[src/rtl/cache_pkg.sv]
// Shared cache encodings: snoop request/response codes, MESI line states,
// snoop controller FSM states and the MESI snoop transition function.
package cache_pkg;

  localparam logic [1:0] SUREQ_RD   = 2'd0;
  localparam logic [1:0] SUREQ_INV  = 2'd1;
  localparam logic [1:0] SUREQ_RFO  = 2'd2;
  localparam logic [1:0] SUREQ_RSV  = 2'd3;

  localparam logic [1:0] SDRSP_OKAY = 2'd0;
  localparam logic [1:0] SDRSP_INV  = 2'd1;

  localparam logic [2:0] INVALID    = 3'd0;
  localparam logic [2:0] SHARED     = 3'd1;
  localparam logic [2:0] EXCLUSIVE  = 3'd2;
  localparam logic [2:0] MODIFIED   = 3'd3;

  typedef enum logic [2:0] {
    ST_IDLE,
    ST_LOOKUP,
    ST_EVAL,
    ST_WB,
    ST_UPDATE,
    ST_RSP
  } snp_st_e;

  // State a line moves to when it is snooped with the given op.
  // A reserved op leaves the line untouched.
  function automatic logic [2:0] mesi_snp_nxt_st(input logic [2:0] cur,
                                                 input logic [1:0] op);
    logic [2:0] nxt;
    case (op)
      SUREQ_RD:             nxt = SHARED;
      SUREQ_INV, SUREQ_RFO: nxt = INVALID;
      default:              nxt = cur;
    endcase
    return nxt;
  endfunction

endpackage

[src/rtl/snp_req_fifo.sv]
// Small synchronous FIFO holding queued snoop requests. DEPTH must be a
// power of two so the pointers wrap on their own.
module snp_req_fifo #(
  parameter  int DW    = 34,
  parameter  int DEPTH = 4,
  localparam int AW    = $clog2(DEPTH)
) (
  input  logic          clk,
  input  logic          rst,
  input  logic          push,
  input  logic [DW-1:0] din,
  input  logic          pop,
  output logic [DW-1:0] dout,
  output logic          full,
  output logic          empty,
  output logic [AW:0]   count
);

  logic [DW-1:0] r_mem [DEPTH];
  logic [AW-1:0] r_wptr;
  logic [AW-1:0] r_rptr;
  logic [AW:0]   r_count;
  logic          w_push;
  logic          w_pop;

  assign w_push = push && !full;
  assign w_pop  = pop && !empty;
  assign full   = (r_count == (AW+1)'(DEPTH));
  assign empty  = (r_count == '0);
  assign count  = r_count;
  assign dout   = r_mem[r_rptr];

  // Pointer and occupancy tracking; simultaneous push/pop keeps the count.
  always_ff @(posedge clk) begin
    if (rst) begin
      r_wptr  <= '0;
      r_rptr  <= '0;
      r_count <= '0;
    end else begin
      if (w_push) r_wptr <= r_wptr + AW'(1);
      if (w_pop)  r_rptr <= r_rptr + AW'(1);
      case ({w_push, w_pop})
        2'b10:   r_count <= r_count + (AW+1)'(1);
        2'b01:   r_count <= r_count - (AW+1)'(1);
        default: r_count <= r_count;
      endcase
    end
  end

  // Entry storage; contents are meaningless until counted as valid.
  always_ff @(posedge clk) begin
    if (w_push) r_mem[r_wptr] <= din;
  end

endmodule

[src/rtl/snp_req_ctrl_q.sv]
// Queued snoop controller: takes one snoop at a time from the request FIFO,
// looks up the tag/state array, writes back dirty data, updates the MESI
// state and returns a snoop response.
module snp_req_ctrl_q
  import cache_pkg::*;
#(
  parameter  int ADDR_W   = 32,
  parameter  int NUM_WAYS = 4,
  parameter  int Q_DEPTH  = 4,
  parameter  int CNT_W    = 16,
  localparam int WAY_W    = (NUM_WAYS > 1) ? $clog2(NUM_WAYS) : 1
) (
  input  logic              clk,
  input  logic              rst,
  input  logic              snp_req_vld,
  output logic              snp_req_rdy,
  input  logic [1:0]        snp_req_op,
  input  logic [ADDR_W-1:0] snp_req_addr,
  output logic              lkup_vld,
  output logic [ADDR_W-1:0] lkup_addr,
  input  logic              lkup_hit,
  input  logic [WAY_W-1:0]  lkup_way,
  input  logic [2:0]        lkup_st,
  output logic              upd_vld,
  output logic [ADDR_W-1:0] upd_addr,
  output logic [WAY_W-1:0]  upd_way,
  output logic [2:0]        upd_st,
  output logic              wb_vld,
  input  logic              wb_rdy,
  output logic [ADDR_W-1:0] wb_addr,
  output logic              snp_rsp_vld,
  input  logic              snp_rsp_rdy,
  output logic [1:0]        snp_rsp,
  output logic [ADDR_W-1:0] snp_rsp_addr,
  output logic              snp_rsp_wb,
  output logic              busy,
  output logic [CNT_W-1:0]  hit_cnt
);

  localparam int DW  = ADDR_W + 2;
  localparam int QAW = $clog2(Q_DEPTH);

  snp_st_e           r_state;
  snp_st_e           w_state_nxt;
  logic [1:0]        r_op;
  logic [ADDR_W-1:0] r_addr;
  logic [WAY_W-1:0]  r_way;
  logic [2:0]        r_cur;
  logic [2:0]        r_nxt;
  logic [1:0]        r_rsp;
  logic              r_dirty;
  logic [CNT_W-1:0]  r_hit_cnt;

  logic              w_full;
  logic              w_empty;
  logic              w_push;
  logic              w_pop;
  logic [DW-1:0]     w_head;
  logic [QAW:0]      w_count;
  logic [2:0]        w_cur;
  logic [2:0]        w_nxt;
  logic              w_rd_rfo;
  logic              w_dirty;
  logic [1:0]        w_rsp;

  // Holding rdy low during reset keeps requests from slipping in while the
  // queue is being cleared.
  assign snp_req_rdy = !rst && !w_full;
  assign w_push      = snp_req_vld && snp_req_rdy;
  assign w_pop       = (r_state == ST_IDLE) && !w_empty;

  snp_req_fifo #(
    .DW    (DW),
    .DEPTH (Q_DEPTH)
  ) u_fifo (
    .clk   (clk),
    .rst   (rst),
    .push  (w_push),
    .din   ({snp_req_op, snp_req_addr}),
    .pop   (w_pop),
    .dout  (w_head),
    .full  (w_full),
    .empty (w_empty),
    .count (w_count)
  );

  // Lookup evaluation, meaningful only in EVAL when the array answer is valid.
  assign w_cur    = lkup_hit ? lkup_st : INVALID;
  assign w_nxt    = mesi_snp_nxt_st(w_cur, r_op);
  assign w_rd_rfo = (r_op == SUREQ_RD) || (r_op == SUREQ_RFO);
  assign w_dirty  = (w_cur == MODIFIED) && w_rd_rfo;
  assign w_rsp    = ((w_cur != INVALID) && w_rd_rfo) ? SDRSP_OKAY : SDRSP_INV;

  assign busy    = (w_count != '0) || (r_state != ST_IDLE);
  assign hit_cnt = r_hit_cnt;

  // FSM state and saturating hit counter.
  always_ff @(posedge clk) begin
    if (rst) begin
      r_state   <= ST_IDLE;
      r_hit_cnt <= '0;
    end else begin
      r_state <= w_state_nxt;
      if ((r_state == ST_EVAL) && lkup_hit && w_rd_rfo && (r_hit_cnt != '1))
        r_hit_cnt <= r_hit_cnt + CNT_W'(1);
    end
  end

  // Working registers: request fields on pop, lookup outcome in EVAL.
  always_ff @(posedge clk) begin
    if (w_pop) {r_op, r_addr} <= w_head;
    if (r_state == ST_EVAL) begin
      r_way   <= lkup_way;
      r_cur   <= w_cur;
      r_nxt   <= w_nxt;
      r_rsp   <= w_rsp;
      r_dirty <= w_dirty;
    end
  end

  // Next-state selection.
  always_comb begin
    w_state_nxt = r_state;
    case (r_state)
      ST_IDLE:   if (!w_empty) w_state_nxt = ST_LOOKUP;
      ST_LOOKUP: w_state_nxt = ST_EVAL;
      ST_EVAL: begin
        if (w_dirty)                          w_state_nxt = ST_WB;
        else if (lkup_hit && (w_nxt != w_cur)) w_state_nxt = ST_UPDATE;
        else                                  w_state_nxt = ST_RSP;
      end
      ST_WB:     if (wb_rdy) w_state_nxt = (r_nxt != r_cur) ? ST_UPDATE : ST_RSP;
      ST_UPDATE: w_state_nxt = ST_RSP;
      ST_RSP:    if (snp_rsp_rdy) w_state_nxt = ST_IDLE;
      default:   w_state_nxt = ST_IDLE;
    endcase
  end

  // Output decode; every output field is zero outside its own state.
  always_comb begin
    lkup_vld     = 1'b0;
    lkup_addr    = '0;
    upd_vld      = 1'b0;
    upd_addr     = '0;
    upd_way      = '0;
    upd_st       = '0;
    wb_vld       = 1'b0;
    wb_addr      = '0;
    snp_rsp_vld  = 1'b0;
    snp_rsp      = '0;
    snp_rsp_addr = '0;
    snp_rsp_wb   = 1'b0;
    case (r_state)
      ST_LOOKUP: begin
        lkup_vld  = 1'b1;
        lkup_addr = r_addr;
      end
      ST_WB: begin
        wb_vld  = 1'b1;
        wb_addr = r_addr;
      end
      ST_UPDATE: begin
        upd_vld  = 1'b1;
        upd_addr = r_addr;
        upd_way  = r_way;
        upd_st   = r_nxt;
      end
      ST_RSP: begin
        snp_rsp_vld  = 1'b1;
        snp_rsp      = r_rsp;
        snp_rsp_addr = r_addr;
        snp_rsp_wb   = r_dirty;
      end
      default: ;
    endcase
  end

endmodule

[config.mk]
export PLATFORM = asap7
export DESIGN_NAME = snp_req_ctrl_q
export DESIGN_NICKNAME = d
export VERILOG_FILES = /design/src/rtl/cache_pkg.sv /design/src/rtl/snp_req_fifo.sv /design/src/rtl/snp_req_ctrl_q.sv
export SDC_FILE = /design/constraint.sdc
export NUM_CORES = 1
export LEC_CHECK = 0
export ABC_AREA = 1
export BUFFER_PORTS_ARGS = -buffer_cell BUFx2_ASAP7_75t_R
export CORE_MARGIN = 3
export CORE_UTILIZATION = 30
export CORNER = WC
export CTS_CLUSTER_SIZE = 25
export DETAILED_ROUTE_END_ITERATION = 8
export PLACE_DENSITY = 0.47
export SYNTH_ARGS = -nofsm -noshare
export SYNTH_HDL_FRONTEND = slang
export SYNTH_HIERARCHICAL = 1
export SYNTH_MINIMUM_KEEP_SIZE = 0
export SYNTH_SLANG_ARGS = --single-unit
export TNS_END_PERCENT = 1
[constraint.sdc]
# times in ps, capacitances in fF
create_clock -name clk -period 725 [get_ports clk]
set_clock_uncertainty 15 [all_clocks]
set_input_delay 145 -clock clk [delete_from_list [all_inputs] [get_ports clk]]
set_output_delay 145 -clock clk [all_outputs]
set_load 2 [all_outputs]
==> results of run 1 <==
## kinds of logic (layout without fill, tap and decap cells)
| group | count (synthesis) | after routing | share of synthesized area [%] |
|---|---|---|---|
| xor+xnor | 13 | 13 | 1.37 |
| other cells | 1 | 1 | 0.0288 |
| simple gates | 446 | 446 | 27.2 |
| compound gates | 367 | 367 | 23.6 |
| buf+inv | 171 | 335 | 7.88 |
| flops | 208 | 208 | 40.0 |
## per-stage QoR
stage,total power [mW],instance area (um^2),cells
2_1_floorplan,0.820,152,1206
3_3_place_gp,0.914,165,1509
3_5_place_dp,0.917,165,1509
4_1_cts,1.12,171,1534
5_1_grt,1.16,171,1534
6_report,1.11,171,1534
## flip-flops by register name, summed over array words and instances (netlist names), 2 cells and up, named ones only
signal,cells
u_fifo/r_wptr,2
r_way,2
r_cur,3
r_op,2
r_state,3
u_fifo/r_mem,136
u_fifo/count,3
r_addr,32
hit_cnt,16
r_nxt,3
u_fifo/r_rptr,2
## how the worst min path moves through the flow
stage / start / end / slack (ps) / cells after the start
5_1_grt: lkup_way[0] / r_way[0] / 39 / 2
2_1_floorplan: u_fifo/r_mem[0][10] / u_fifo/r_mem[0][10] / 59 / 1
6_report: lkup_way[0] / r_way[0] / 46 / 2
4_1_cts: lkup_way[0] / r_way[0] / 41 / 2
3_3_place_gp: u_fifo/r_mem[3][6] / u_fifo/r_mem[3][6] / 61 / 1
3_5_place_dp: u_fifo/r_mem[3][7] / u_fifo/r_mem[3][7] / 62 / 1
## layer usage
metal,GRT usage (%),vias up,part of all wire (%),routed length [um]
M1,-,4204,-,-
M2,13.1,5367,43,1670
M3,10.1,371,42,1630
M4,2.19,147,8.1,314
M5,2.09,0,6.9,267
M6,0,0,0,0
M7,0,-,0,0
## layout by cell type (no fill, tap or decap), types with 10 or more instances in the layout
master	count
BUFx2	217
INVx2	13
NAND2x2	13
XOR2x2	10
OAI21x1	16
NOR2x1	165
DFFHQNx1	206
AOI21x1	91
AND2x2	144
BUFx16f	12
INVx1	72
AO21x1	247
NAND2x1	57
AND3x1	44
## power groups by stage
stage | logic, mW | clock network (mW) | registers, mW
2_1_floorplan | 0.357 | 0 | 0.463
3_3_place_gp | 0.445 | 0 | 0.469
4_1_cts | 0.449 | 0.216 | 0.461
5_1_grt | 0.471 | 0.224 | 0.465
6_report | 0.439 | 0.211 | 0.460
3_5_place_dp | 0.448 | 0 | 0.469
## worst reg2reg max path: cells and delay by family (launching register included)
family	cells	stage delay (ps)
and+or+nand+nor	6	250
AOI/OAI and AO/OA	2	62
DFF	1	124
buffers and inverters	1	115
## area by class of cell
cell class	instances	area [um^2]	area share (%)
inverters	88	4.14	2.43
clock inverters	6	0.816	0.478
multi-input cells	826	79.1	46.3
flip-flops and latches	208	60.7	35.6
repair buffers	222	16.5	9.65
tie cells	1	0.0437	0.0256
clock buffers	19	4.71	2.76
well taps	164	4.78	2.80
==> flow_summary.yaml, run 1 <==
run_status:
  status: "complete, no violations"
final_layout:
  n_antenna_cell: 0
  drive_above_1_share_pct: 33.0
  post-route-util_pct: 34.4
  n_fill_cell: 2429
  nets: 1407
  areaGrowthSynthToFinish_pct: 12.5
synthesis:
  synth_ff_type: "DFFHQNx1"
  synth_commonest_cells: "247 x AO21x1, 208 x DFFHQNx1, 165 x NOR2x1"
  synthArstFlopShare_pct: 0
  synthesis.nets: 1251
  synth.most_common_cell: "AO21x1"
  yosys-top-cells-area: "DFFHQNx1 40%, AO21x1 14%, NOR2x1 9.5%"
  ys_warn_count: 33
  syn_avg_cell_area_um2: 0.126
  ys_seq_area_share_pct: 40.0
  yosysTopAreaCellShare_pct: 40.0
  yosysTopAreaCell: "DFFHQNx1"
  syn_inst: 1206
  ys_seq_elements: 208
  synth_cell_types: 37
  synth_area_um2: 152
floorplanning:
  dieArea_um2: 812
  row_count: 82
  io_pins: 203
  die_h_um: 28.5
  initial_core_util_pct: 30.6
  core_area_um2: 496
  die_w_um: 28.5
detailed_routing:
  drc: 0
  wire_per_inst_um: 2.53
  drt_first_pass_iters: 4
  drt-total-wl_mm: 3.88
  vias: 10100
  drt-initial-drc-count: 126
  viasPerCell: 6.58
  postRouteAntennaNets: 0
cts:
  cts_buffer_depth: 3
  cts_tree: "built"
  post-cts-setup-buffer-count: 0
  clk_pin_slew_ps: 20
  clockRootBuffer: "BUFx8"
  insertion_delay_ps: 119
  cts_hold_buf: 0
  cts_sinks: 208
  numCtsBuffers: 15
  htree_levels: 1
  cts_resized: 0
sta:
  rsz0062_at_grt: "no"
  worstMarginPinSlew_ps: 254
  drv_slew: 0
  timing.fmax_mhz: 1570
  fin_ws_ps: 88.3
  relSlewSlack_pct: 20.6
  tns_ps: 0
  finalCritPeriodShare_pct: 87.8
  finalSetupViolations: 0
  holdWs_ps: 46.0
  hold_viol_final: 0
  fin_crit_ps: 637
setup_path:
  cp_slowest_stage_delay_ps: 105
  cp.arrival_ps: 477
  reg2reg_to: "u_fifo/r_mem[0][25]"
  endpoint: "snp_rsp_wb"
  worstSetupPathType: "reg -> out"
  path_common_cell: "BUFx2"
  start_kind: "register"
  r2r-start: "u_fifo/count[0]"
  cp_num_buf_inv: 4
  timing.critical_path.from: "r_state[2]"
  rr_worst_depth: 9
  worst_ep_required_time_ps: 565
  slowest_stage: "DFFHQNx1"
  worstPathCellList: "INVx2 > AND3x1 > BUFx2 > INVx1 > NOR2x1 > BUFx2"
  crit_cells: 6
  reg2reg_slack_ps: 130
  crit_fanout: 14
  crit_family: "buffers and inverters"
  crit_path_end_kind: "primary output"
hold_path:
  hp-class: "in -> reg"
place:
  gp_congestion: 0.533
  post-dp-hpwl_mm: 2.76
  dp_slack_ps: 144
  numPortBuffers: 201
pwr:
  p_clk_share_pct: 19.0
  intPower_mw: 0.727
  switching_share_pct: 34.3
  ir_drop_v: 0.00198
  leakagePower_nw: 2280
  p_switching_mw: 0.381
  power_frac_comb_pct: 39.5
  power_frac_seq_pct: 41.5
  powerDensity_mw_per_mm2: 6500
flow_run:
  cap_violations: 0
global_route:
  grt_max_degree: 70
  grt_overflow: 0
  grt_usage_pct: 5.61
  grt_pass1_vias: 9323
  grt_pass1_wl_mm: 5.74
Power figures use the tool's default switching activity.
==> run 2, diff against run 1 <==
==> constraint.sdc (replaced) <==
# times in ps, capacitances in fF
create_clock -name clk -period 713 [get_ports clk]
set_clock_uncertainty 15 [all_clocks]
set_input_delay 142.6 -clock clk [delete_from_list [all_inputs] [get_ports clk]]
set_output_delay 142.6 -clock clk [all_outputs]
set_load 2 [all_outputs]
==> run 2 against run 1 <==
Net effect: largest power group unchanged; cell area rose by 0.79%; first-iteration DRC count rose by 22%; sequential share of layout area fell by 0.28 points; critical path type unchanged; clock-buffer cell count rose by 4; register-to-register slack got worse by 14 ps; die area did not move.
==> flow_summary.yaml, run 2 (same netlist as run 1, synthesis figures left out) <==
global_route:
  grt_overflow: 0
  grt_pass1_wl_mm: 5.72
  grt_max_degree: 69
  busiest_layer: "M2"
  use_m4_pct: 2.44
  grt_usage_pct: 5.62
  grt_pass1_vias: 9405
  grt_use_m2_pct: 12.5
  use_m3_pct: 10.4
sta:
  hold_viol_final: 0
  holdWs_ps: 42.5
  drv_slew: 0
  tns_ps: 0
  relSlewSlack_pct: 19.4
  timing.fmax_mhz: 1560
  finalSetupViolations: 0
  rsz0062_at_grt: "no"
  fin_crit_ps: 642
  finalCritPeriodShare_pct: 90.0
  worstMarginPinSlew_ps: 258
final_layout:
  drive_above_1_share_pct: 33.3
  n_antenna_cell: 0
  top_register: "u_fifo/r_mem"
  multi_input_area_um2: 79.1
  stdcell_count: 1540
  areaGrowthSynthToFinish_pct: 13.4
  nets: 1413
  ff_latch_area_um2: 60.7
  largest_reg_flops: 136
  final_common_cell: "AO21x1"
  final_cell_mix: "247 x AO21x1, 216 x BUFx2, 206 x DFFHQNx1"
  n_fill_cell: 2457
cts:
  cts_tree: "built"
  post-cts-setup-buffer-count: 0
  cts_resized: 0
  cts_hold_buf: 0
  insertion_delay_ps: 120
  htree_levels: 1
  cts_sinks: 208
  clk_pin_slew_ps: 20
  cts_buffer_depth: 3
  numCtsBuffers: 15
  clockRootBuffer: "BUFx8"
flow_run:
  cap_violations: 0
setup_path:
  crit_path_end_kind: "primary output"
  reg2reg_to: "u_fifo/r_mem[0][22]"
  r2r-start: "u_fifo/count[0]"
  rr_worst_depth: 9
  cp.arrival_ps: 484
  worstSetupPathType: "reg -> out"
  crit_fanout: 14
  worst_ep_required_time_ps: 555
  start_kind: "register"
  reg2reg_slack_ps: 117
place:
  gp_congestion: 0.533
  dpl.cell_count: 1515
  post-dp-hpwl_mm: 2.84
  numPortBuffers: 201
hold_path:
  hp-class: "in -> reg"
  whs_path_depth: 2
  whs_endpoint: "r_way[1]"
  min_from: "lkup_way[1]"
floorplanning:
  row_count: 82
  core_area_um2: 496
  initial_core_util_pct: 30.6
  die_w_um: 28.5
  io_pins: 203
  die_h_um: 28.5
  dieArea_um2: 812
pwr:
  leakagePower_nw: 2330
  powerDensity_mw_per_mm2: 6690
  switching_share_pct: 33.4
  p_switching_mw: 0.384
  power_frac_comb_pct: 39.0
  intPower_mw: 0.764
  p_clk_share_pct: 20.4
  ir_drop_v: 0.00196
  power_frac_seq_pct: 40.6
detailed_routing:
  viasPerCell: 6.53
  drt_first_pass_iters: 4
  drt-initial-drc-count: 154
  drt-total-wl_mm: 3.89
  vias: 10100
  postRouteAntennaNets: 0
  wire_per_inst_um: 2.53
  drc: 0
run_status:
  status: "complete, no violations"
-- run 2: cell types whose count changed in the layout (fill, tap and decap cells not counted), moves of 2 or more --
cell	previous run	this run
BUFx6f	2	6
BUFx4f	1	3
INVx3	6	2
BUFx10	0	3
-- run 2: layer usage --
metal	up-vias	wire (um)
M1	4216	-
M2	5323	1610
M3	354	1670
M4	156	322
M5	2	280
M6	0	7
M7	-	0
-- run 2: worst max-delay path by stage --
stage	startpoint	end	slack (ps)	depth (start not counted)
final	r_state[2]	snp_rsp_wb	71	6
after global routing	r_state[0]	snp_rsp_wb	48	6
after CTS	r_state[2]	snp_rsp_wb	64	6
after detailed placement	u_fifo/count[0]	u_fifo/r_mem[0][27]	129	9
after global placement	u_fifo/count[0]	u_fifo/r_mem[0][31]	136	9
after floorplan	u_fifo/count[1]	u_fifo/r_mem[0][0]	205	10
-- run 2: stage by stage --
| stage | utilization [%] | power (mW) | setup WS (ps) | cell area [um^2] |
|---|---|---|---|---|
| CTS | 34.7 | 1.17 | 64.3 | 172 |
| global route | 34.7 | 1.20 | 48.4 | 172 |
| finish | 34.7 | 1.15 | 71.2 | 172 |
| floorplan | - | 0.834 | 205 | 152 |
| global placement | 33.4 | 0.932 | 136 | 166 |
| detailed placement | 33.4 | 0.933 | 129 | 166 |
-- run 2: cell type report --
class | count | area share (%)
Sequential cell | 208 | 35.3
Clock inverter | 2 | 0.144
Tie cell | 1 | 0.0254
Clock buffer | 23 | 3.40
Timing Repair Buffer | 228 | 10.0
Multi-Input combinational cell | 826 | 45.9
Inverter | 88 | 2.41
Tap cell | 164 | 2.78
-- run 2: power by group through the flow --
stage,combinational (mW),sequential [mW],clock (mW)
after floorplan,0.363,0.471,0
after global placement,0.456,0.476,0
after detailed placement,0.457,0.476,0
after CTS,0.459,0.467,0.240
after global routing,0.481,0.471,0.249
final,0.449,0.467,0.235
-- run 2: critical path: stages (launching register included) --
cell      delay, ps
DFFHQNx1        107
INVx2            36
AND3x1           46
BUFx2            68
INVx1            47
NOR2x1           21
BUFx2            36
